==> config.mk <==
export PLATFORM = ihp-sg13g2
export DESIGN_NAME = mdu_iter_divider
export DESIGN_NICKNAME = d
export VERILOG_FILES = /design/src/rtl/mdu_iter_divider_pkg.sv /design/src/rtl/mdu_iter_divider_clz.sv /design/src/rtl/mdu_iter_divider.sv
export SDC_FILE = /design/constraint.sdc
export NUM_CORES = 1
export LEC_CHECK = 0
export ABC_AREA = 1
export BUFFER_PORTS_ARGS = -buffer_cell sg13g2_buf_2
export CORE_ASPECT_RATIO = 0.9
export CORE_MARGIN = 20
export CORE_UTILIZATION = 55
export CTS_CLUSTER_DIAMETER = 120
export CTS_CLUSTER_SIZE = 8
export DETAILED_ROUTE_END_ITERATION = 8
export GPL_TIMING_DRIVEN = 0
export PLACE_DENSITY = 0.73
export REMOVE_ABC_BUFFERS = 1
export SLEW_MARGIN = 10
export SYNTH_ARGS = -nofsm -noshare
export SYNTH_HDL_FRONTEND = slang
export SYNTH_SLANG_ARGS = --single-unit
==> constraint.sdc <==
create_clock -name i_clk -period 5.4 [get_ports i_clk]
set_clock_uncertainty 0.05 [all_clocks]
set_input_delay 0.54 -clock i_clk [delete_from_list [all_inputs] [get_ports i_clk]]
set_output_delay 0.54 -clock i_clk [all_outputs]
set_load 0.005 [all_outputs]
==> src/rtl/mdu_iter_divider_pkg.sv <==
// Shared types and constants for the iterative divider.
// FSM encoding, counter sizing and divide-by-zero result.
package mdu_iter_divider_pkg;

  localparam int XLEN  = 32;
  localparam int CNT_W = 6;

  localparam logic [XLEN-1:0] DIV_ZERO_QUOTIENT = 32'hFFFF_FFFF;

  typedef enum logic [1:0] {
    ST_IDLE = 2'd0,
    ST_PREP = 2'd1,
    ST_ITER = 2'd2,
    ST_FIX  = 2'd3
  } div_state_e;

endpackage

==> src/rtl/mdu_iter_divider_clz.sv <==
// Count leading zeros of a 32-bit value.
// Returns 32 for an all-zero input.
module mdu_iter_divider_clz
  import mdu_iter_divider_pkg::*;
(
  input  logic [XLEN-1:0]  i_val,
  output logic [CNT_W-1:0] o_cnt
);

  // Highest set bit wins since the loop walks upward.
  always_comb begin
    o_cnt = CNT_W'(XLEN);
    for (int i = 0; i < XLEN; i++) begin
      if (i_val[i]) o_cnt = CNT_W'(XLEN - 1 - i);
    end
  end

endmodule

==> src/rtl/mdu_iter_divider.sv <==
// Radix-2 restoring divider for DIV/DIVU, quotient -> LO, remainder -> HI.
// Leading zeros of the dividend magnitude are skipped when EARLY_OUT is set.
module mdu_iter_divider
  import mdu_iter_divider_pkg::*;
#(
  parameter int WIDTH     = 32,
  parameter bit EARLY_OUT = 1'b1
) (
  input  logic             i_clk,
  input  logic             i_rst_n,
  input  logic             i_start,
  input  logic             i_signed,
  input  logic [WIDTH-1:0] i_dividend,
  input  logic [WIDTH-1:0] i_divisor,
  input  logic             i_cancel,
  output logic             o_busy,
  output logic             o_done,
  output logic [WIDTH-1:0] o_quotient,
  output logic [WIDTH-1:0] o_remainder,
  output logic             o_div_zero
);

  div_state_e       state_q, state_d;
  logic [CNT_W-1:0] cnt_q, cnt_d;
  logic [CNT_W-1:0] n_q, n_d;
  logic [XLEN-1:0]  dvd_q, dvd_d;
  logic [XLEN-1:0]  dsr_q, dsr_d;
  logic [XLEN-1:0]  rem_q, rem_d;
  logic [XLEN-1:0]  raw_q, raw_d;
  logic             negq_q, negq_d;
  logic             negr_q, negr_d;
  logic             busy_q, busy_d;
  logic             done_q, done_d;
  logic [XLEN-1:0]  quo_q, quo_d;
  logic [XLEN-1:0]  rmo_q, rmo_d;
  logic             dz_q, dz_d;

  logic [CNT_W-1:0] clz;
  logic [CNT_W-1:0] z;
  logic [CNT_W-1:0] n_calc;
  logic             a_neg;
  logic             b_neg;
  logic [XLEN:0]    rem_sh;
  logic [XLEN:0]    rem_sub;
  logic             ge;

  mdu_iter_divider_clz u_clz (
    .i_val (dvd_q),
    .o_cnt (clz)
  );

  // Operand signs, early-out shift amount and one restoring step.
  always_comb begin
    a_neg   = i_signed & i_dividend[XLEN-1];
    b_neg   = i_signed & i_divisor[XLEN-1];
    z       = EARLY_OUT ? clz : '0;
    n_calc  = CNT_W'(XLEN) - z;
    rem_sh  = {rem_q, dvd_q[XLEN-1]};
    rem_sub = rem_sh - {1'b0, dsr_q};
    ge      = rem_sh >= {1'b0, dsr_q};
  end

  // Next-state and datapath control for IDLE -> PREP -> ITER -> FIX.
  always_comb begin
    state_d = state_q;
    cnt_d   = cnt_q;
    n_d     = n_q;
    dvd_d   = dvd_q;
    dsr_d   = dsr_q;
    rem_d   = rem_q;
    raw_d   = raw_q;
    negq_d  = negq_q;
    negr_d  = negr_q;
    busy_d  = busy_q;
    done_d  = 1'b0;
    quo_d   = quo_q;
    rmo_d   = rmo_q;
    dz_d    = dz_q;
    if (state_q != ST_IDLE && i_cancel) begin
      state_d = ST_IDLE;
      busy_d  = 1'b0;
    end else begin
      unique case (state_q)
        ST_IDLE: begin
          busy_d = 1'b0;
          if (i_start && !i_cancel) begin
            dvd_d   = a_neg ? -i_dividend : i_dividend;
            dsr_d   = b_neg ? -i_divisor : i_divisor;
            raw_d   = i_dividend;
            negq_d  = a_neg ^ b_neg;
            negr_d  = a_neg;
            busy_d  = 1'b1;
            state_d = ST_PREP;
          end
        end
        ST_PREP: begin
          dvd_d   = dvd_q << z;
          n_d     = n_calc;
          rem_d   = '0;
          cnt_d   = '0;
          state_d = (dsr_q == '0 || n_calc == '0) ? ST_FIX : ST_ITER;
        end
        ST_ITER: begin
          dvd_d = {dvd_q[XLEN-2:0], ge};
          rem_d = ge ? rem_sub[XLEN-1:0] : rem_sh[XLEN-1:0];
          cnt_d = cnt_q + 1'b1;
          if (cnt_d == n_q) state_d = ST_FIX;
        end
        ST_FIX: begin
          if (dsr_q == '0) begin
            quo_d = DIV_ZERO_QUOTIENT;
            rmo_d = raw_q;
            dz_d  = 1'b1;
          end else begin
            quo_d = negq_q ? -dvd_q : dvd_q;
            rmo_d = negr_q ? -rem_q : rem_q;
            dz_d  = 1'b0;
          end
          done_d  = 1'b1;
          state_d = ST_IDLE;
        end
      endcase
    end
  end

  // All state and registered outputs.
  always_ff @(posedge i_clk or negedge i_rst_n) begin
    if (!i_rst_n) begin
      state_q <= ST_IDLE;
      cnt_q   <= '0;
      n_q     <= '0;
      dvd_q   <= '0;
      dsr_q   <= '0;
      rem_q   <= '0;
      raw_q   <= '0;
      negq_q  <= 1'b0;
      negr_q  <= 1'b0;
      busy_q  <= 1'b0;
      done_q  <= 1'b0;
      quo_q   <= '0;
      rmo_q   <= '0;
      dz_q    <= 1'b0;
    end else begin
      state_q <= state_d;
      cnt_q   <= cnt_d;
      n_q     <= n_d;
      dvd_q   <= dvd_d;
      dsr_q   <= dsr_d;
      rem_q   <= rem_d;
      raw_q   <= raw_d;
      negq_q  <= negq_d;
      negr_q  <= negr_d;
      busy_q  <= busy_d;
      done_q  <= done_d;
      quo_q   <= quo_d;
      rmo_q   <= rmo_d;
      dz_q    <= dz_d;
    end
  end

  assign o_busy      = busy_q;
  assign o_done      = done_q;
  assign o_quotient  = quo_q;
  assign o_remainder = rmo_q;
  assign o_div_zero  = dz_q;

endmodule

Word-level counts from Yosys, hierarchy flattened
Index checks and enable logic that the tools add are counted.

operators by class
  reductions and logical operators = 17
  shifts and indexed selects = 1
  muxes and demuxes = 54
  bitwise logic cells = 4
  $add $sub $neg = 7
  order comparisons = 1
  equality and inequality tests = 7

operators by type and width
  operator               count
  $mux W32               8
  $mux W6                32
  $neg A32 Y32           4
  $pmux W32 S3           1
  $pmux W32 S2           1
  $ge A33 B32 Y1         1
  $logic_not A32 Y1      1
  $shl A32 B6 Y32        1
  $sub A32 B32 Y32       1
  $pmux W6 S2            1
  $pmux W2 S4            1
  $reduce_and A2 Y1      4
  $mux W1                7
  $add A6 B1 Y6 const B  1
  $eq A6 B6 Y1           1
  $logic_not A6 Y1       1
  $mux W2                3
  $ne A3 B3 Y1 const B   2
  $reduce_and A3 Y1      2
  $reduce_bool A2 Y1     3
  $sub A6 B6 Y6 const A  1
  $eq A2 B2 Y1 const B   2
  $reduce_bool A3 Y1     1
  $and A1 B1 Y1          2
  other kinds (8)        9

word-level totals
  register bits after elaboration = 211
  bits of input ports = 69
  output and inout bits = 67

Depth between registers and ports, before layout
  word-level depth = 38
  mapped depth = 40
  gate-level depth less buffers = 38

By module
Synthesis repeated with hierarchy kept, for this count alone.

second synthesis, totals
  cells, all modules = 2201
  area, all modules = 27510.0 um2

by module, submodules not included
  module                cells an instance  area each (um2)  times used  sequential area each (um2)
  mdu_iter_divider      2099               26606.4          1           10336.6
  mdu_iter_divider_clz  102                903.6            1           0.0

Worst setup path before layout
No wires, ideal clock.

  path type = input to register
  start point = input i_dividend[3]
  end point = register dvd_q[30]
  arrival time = 3113 ps
  stages on the path = 38
  slack = 2112 ps
  cell sequence = inv_1 -> nand3_1 -> nor2_2 -> inv_2 -> nor2_2 -> inv_4 -> nor2_2 -> nand3_1 -> nor2_2 -> inv_2 -> nor2_2 -> inv_2 -> nor2_2 -> nand2_2 -> nor2_2 -> inv_2 -> nor2_2 -> inv_2 -> [2 not listed] -> nor2_2 -> nand2_2 -> nor3_2 -> inv_2 -> nor2_2 -> inv_2 -> nor2_2 -> inv_2 -> nor2_2 -> inv_2 -> nor2_2 -> inv_4 -> nor4_2 -> nand2_2 -> nand2_2 -> xnor2_1 -> a221oi_1 -> a21oi_2

on the way
  cells in the longest elaborated chain, start to end = 4

ends and longest elaborated chain
  item                  line                     RTL
  start, declared       mdu_iter_divider.sv:13   input logic [WIDTH-1:0] i_dividend,
  $neg A32 Y32          mdu_iter_divider.sv:87   dvd_d = a_neg ? -i_dividend : i_dividend;
  $mux W32              mdu_iter_divider.sv:87
  $mux W32              mdu_iter_divider.sv:86   if (i_start && !i_cancel) begin
  $pmux W32 S3          mdu_iter_divider.sv:83   unique case (state_q)
  end signal, assigned  mdu_iter_divider.sv:147  dvd_q <= dvd_d;
  end, declared         mdu_iter_divider.sv:26   logic [XLEN-1:0] dvd_q, dvd_d;

Every way passes these cells. The select of a mux whose other input is x is not followed.
A chain may end at the register's enable or synchronous reset.

Worst setup path in the final report
  start point = register dvd_q[31]
  end point = register rem_q[27]

on the way
  cells in the longest elaborated chain, start to end = 3
  elaborated cells between the ends (all ways) = 4
  classes of those cells = 1 x add/sub; 1 x order compare; 2 x mux

ends and longest elaborated chain
  item                                                       line                                            RTL
  $sub A32 B32 Y32 / $ge A33 B32 Y1 (equally long branches)  mdu_iter_divider.sv:59, mdu_iter_divider.sv:60
  $mux W32 *                                                 mdu_iter_divider.sv:105                         rem_d = ge ? rem_sub[XLEN-1:0] : rem_sh[XLEN-1:0];
  $pmux W32 S2 *                                             mdu_iter_divider.sv:83
  end signal, assigned                                       mdu_iter_divider.sv:149                         rem_q <= rem_d;
  end, declared                                              mdu_iter_divider.sv:28                          logic [XLEN-1:0] rem_q, rem_d;

Every way passes the cells marked *; elsewhere a longest branch is shown, timed or not.

==> out/results.ini <==
[outcome]
status = complete, no violations

[job]
maxCapViolCount = 0

[placement]
gp_congestion = 0.531
dpl.hpwl_um = 53600
place_inst = 2259
io_buffers = 135

[clocking]
cts_buffer_depth = 3
h-tree-depth = 2
cts_buffers = 32
clkSinkCount = 211
cts.clk_slew.worst_paths_ns = 0.03
cts-resized-gates = 0
cts_root_buffer = buf_8
clk_latency_ns = 0.31
cts-hold-fix-buffers = 0
cts_setup_buffers = 0
cts_tree = built

[worst_setup_path]
crit_path_max_incr_delay_ns = 0.25
cp_max_fo = 8
crit_path_end_kind = flop
cp.required_ns = 5.53
ff2ff_path_depth = 38
crit_type = flop to flop
rrSetupSlack_ns = 1.50
crit_path_frequent_cell = nand2_1
cp_slowest_cell = dfrbpq_1
startpoint_type = flop
arrival_ns = 4.03

[global_route]
grt_pass1_vias = 14900
antenna_found_initial = 0
grt_usage_pct = 12.7
grt_max_degree = 9
grt_pass1_wl_um = 101000
grt_overflow_total = 0

[detailed_routing]
drt.antenna.violating_nets = 0
post_drt_via_cell_ratio = 6.61
drt-metal2-wl_um = 30700
dr.pass1.iters = 5
vias = 15200
wl_metal3_um = 31800
first_iter_violations = 1060
drcViolationCount = 0
wl_per_cell_um = 29.2
routed_wl_um = 66900
routed-wl-metal4_um = 4200

[timing]
setup_viol = 0
tightest_slew_ns = 0.380
finalMaxSlewViolations = 0
drv_fanout = 0
tns_ns = 0
finalHoldViolations = 0
min_period_ns = 3.90
fmax_mhz = 256
period_share_pct = 72.2
holdWs_ns = 0.234
slew_headroom_pct = 84.9
rsz0062_at_grt = false

[floorplanning]
die-area_um2 = 68000
rows = 54
ios = 136
start_util_pct = 56.5
coreArea_um2 = 47400
dieWidth_um = 273
die_h_um = 249
nWellTaps = 0

[cells_and_area]
instances_no_fill = 2293
syn_to_final_growth_pct = 10.0
fin_util_pct = 62.1
antenna_cells = 0
layout-drive-gt1-share_pct = 9.59
nets = 2362

[synth]
synth_compound_area_share_pct = 20.5
yosysMostFrequentCell = nand2_1
synthTopCellsByArea = dfrbpq_1 39%, nand2_1 9.2%, o21ai_1 8.3%
synth-simple-area-share_pct = 23.5
synth_top_area_share_pct = 38.6
yosysTopAreaCell = dfrbpq_1
yosysSeqAreaShare_pct = 38.6
synth_comb_area_leader = simple AND/OR/NAND/NOR gates
synth_commonest_cells = 340 x nand2_1, 244 x o21ai_1, 213 x a21oi_1, 211 x dfrbpq_1, 211 x inv_1
ys_ff_latch = 211
synth_mux_area_share_pct = 0.610
post_synth_inst_count = 2094
ys_warn_count = 1
synth-main-ff-cell = dfrbpq_1
syn_area_per_cell_um2 = 12.8
synth-xor-area-share_pct = 6.40
synth_area_um2 = 26800
yosysUniqueCellTypes = 32

[hold_path]
hold_depth = 2
hold_class = flop to flop

[power_and_ir_drop]
powerDensity_nw_per_um2 = 268
leakagePower_nw = 1260
vdd_ir_drop_max_v = 0.00825

registers in the layout, indices dropped and copies added, names as in the netlist:
signal	cells
n_q	6
raw_q	32
dvd_q	32
cnt_q	6
o_quotient	32
o_busy	1
state_q	2
o_done	1
o_remainder	32
rem_q	32
negq_q	1
o_div_zero	1
dsr_q	32
negr_q	1
cells in the final DEF (no fill, tap or decap):
cell type	instances
a21oi_2	1
inv_2	17
nor4_1	10
nand3b_1	8
a21o_1	14
nor2_1	195
nor2_2	19
inv_1	211
nand2b_1	38
nor2b_1	20
o21ai_1	244
a22oi_1	54
a21oi_1	213
buf_8	5
nor4_2	2
a221oi_1	39
buf_1	207
xnor2_1	98
nor3_1	15
buf_2	135
and2_1	13
buf_16	29
mux2_1	9
nand2_1	340
and3_1	2
nand3_1	110
nand4_1	2
nor3_2	4
inv_4	3
nand2_2	5
dfrbpq_1	211
xor2_1	20
metal layers:
layer | vias to the layer above | part of all wire [%] | track usage [%]
Metal3 | 660 | 47 | 21.7
Metal1 | 7444 | - | -
Metal5 | - | 0.38 | 0
Metal2 | 7024 | 46 | 29.3
Metal4 | 28 | 6.3 | 0.336
cells by family (layout without fill, tap and decap cells):
family / Yosys count / after routing
muxes: 9 / 9
xor gates and xnor gates: 118 / 118
AOI/OAI and AO/OA: 565 / 565
DFF: 211 / 211
and+or+nand+nor: 783 / 783
buffers and inverters: 408 / 607
worst paths after layout:
| path | end | startpoint |
|---|---|---|
| max | rem_q[27] | dvd_q[31] |
| min | o_quotient[16] | o_quotient[16] |
| max reg2reg | rem_q[27] | dvd_q[31] |
| min reg2reg | o_quotient[16] | o_quotient[16] |
| max in group asynchronous | o_remainder[8] | i_rst_n |
| min in group asynchronous | rem_q[11] | i_rst_n |
worst max-delay path, delay by kind of cell, from the launching register on:
family	cells	cell delay [ns]
flip-flops	1	0.25
AO/OA/AOI/OAI	5	0.48
buffers and inverters	4	0.74
AND/OR/NAND/NOR	29	2.25
per-stage QoR:
step           cell area (µm²)  power, W  setup slack [ns]
2_1_floorplan            25300   0.00537              1.26
3_5_place_dp             28000   0.00649              1.43
6_report                 29500   0.00790              1.50
3_3_place_gp             26500   0.00631             -1.48
5_1_grt                  29500   0.00835              1.07
4_1_cts                  29500   0.00783              1.59
cell type report:
cell class              instances  area, µm²
fillers                      2609      18000
clock buffers                  34       1430
flip-flops and latches        211      10300
multi-input cells            1475      13700
repair buffers                342       2730
inverters                     231       1300
power by group:
part	switching (W)	internal, W
Combinational	0.00196	0.00115
Clock	0.000476	0.000843
Sequential	0.000422	0.00305
Note: power is estimated with default switching activity, not from simulation.
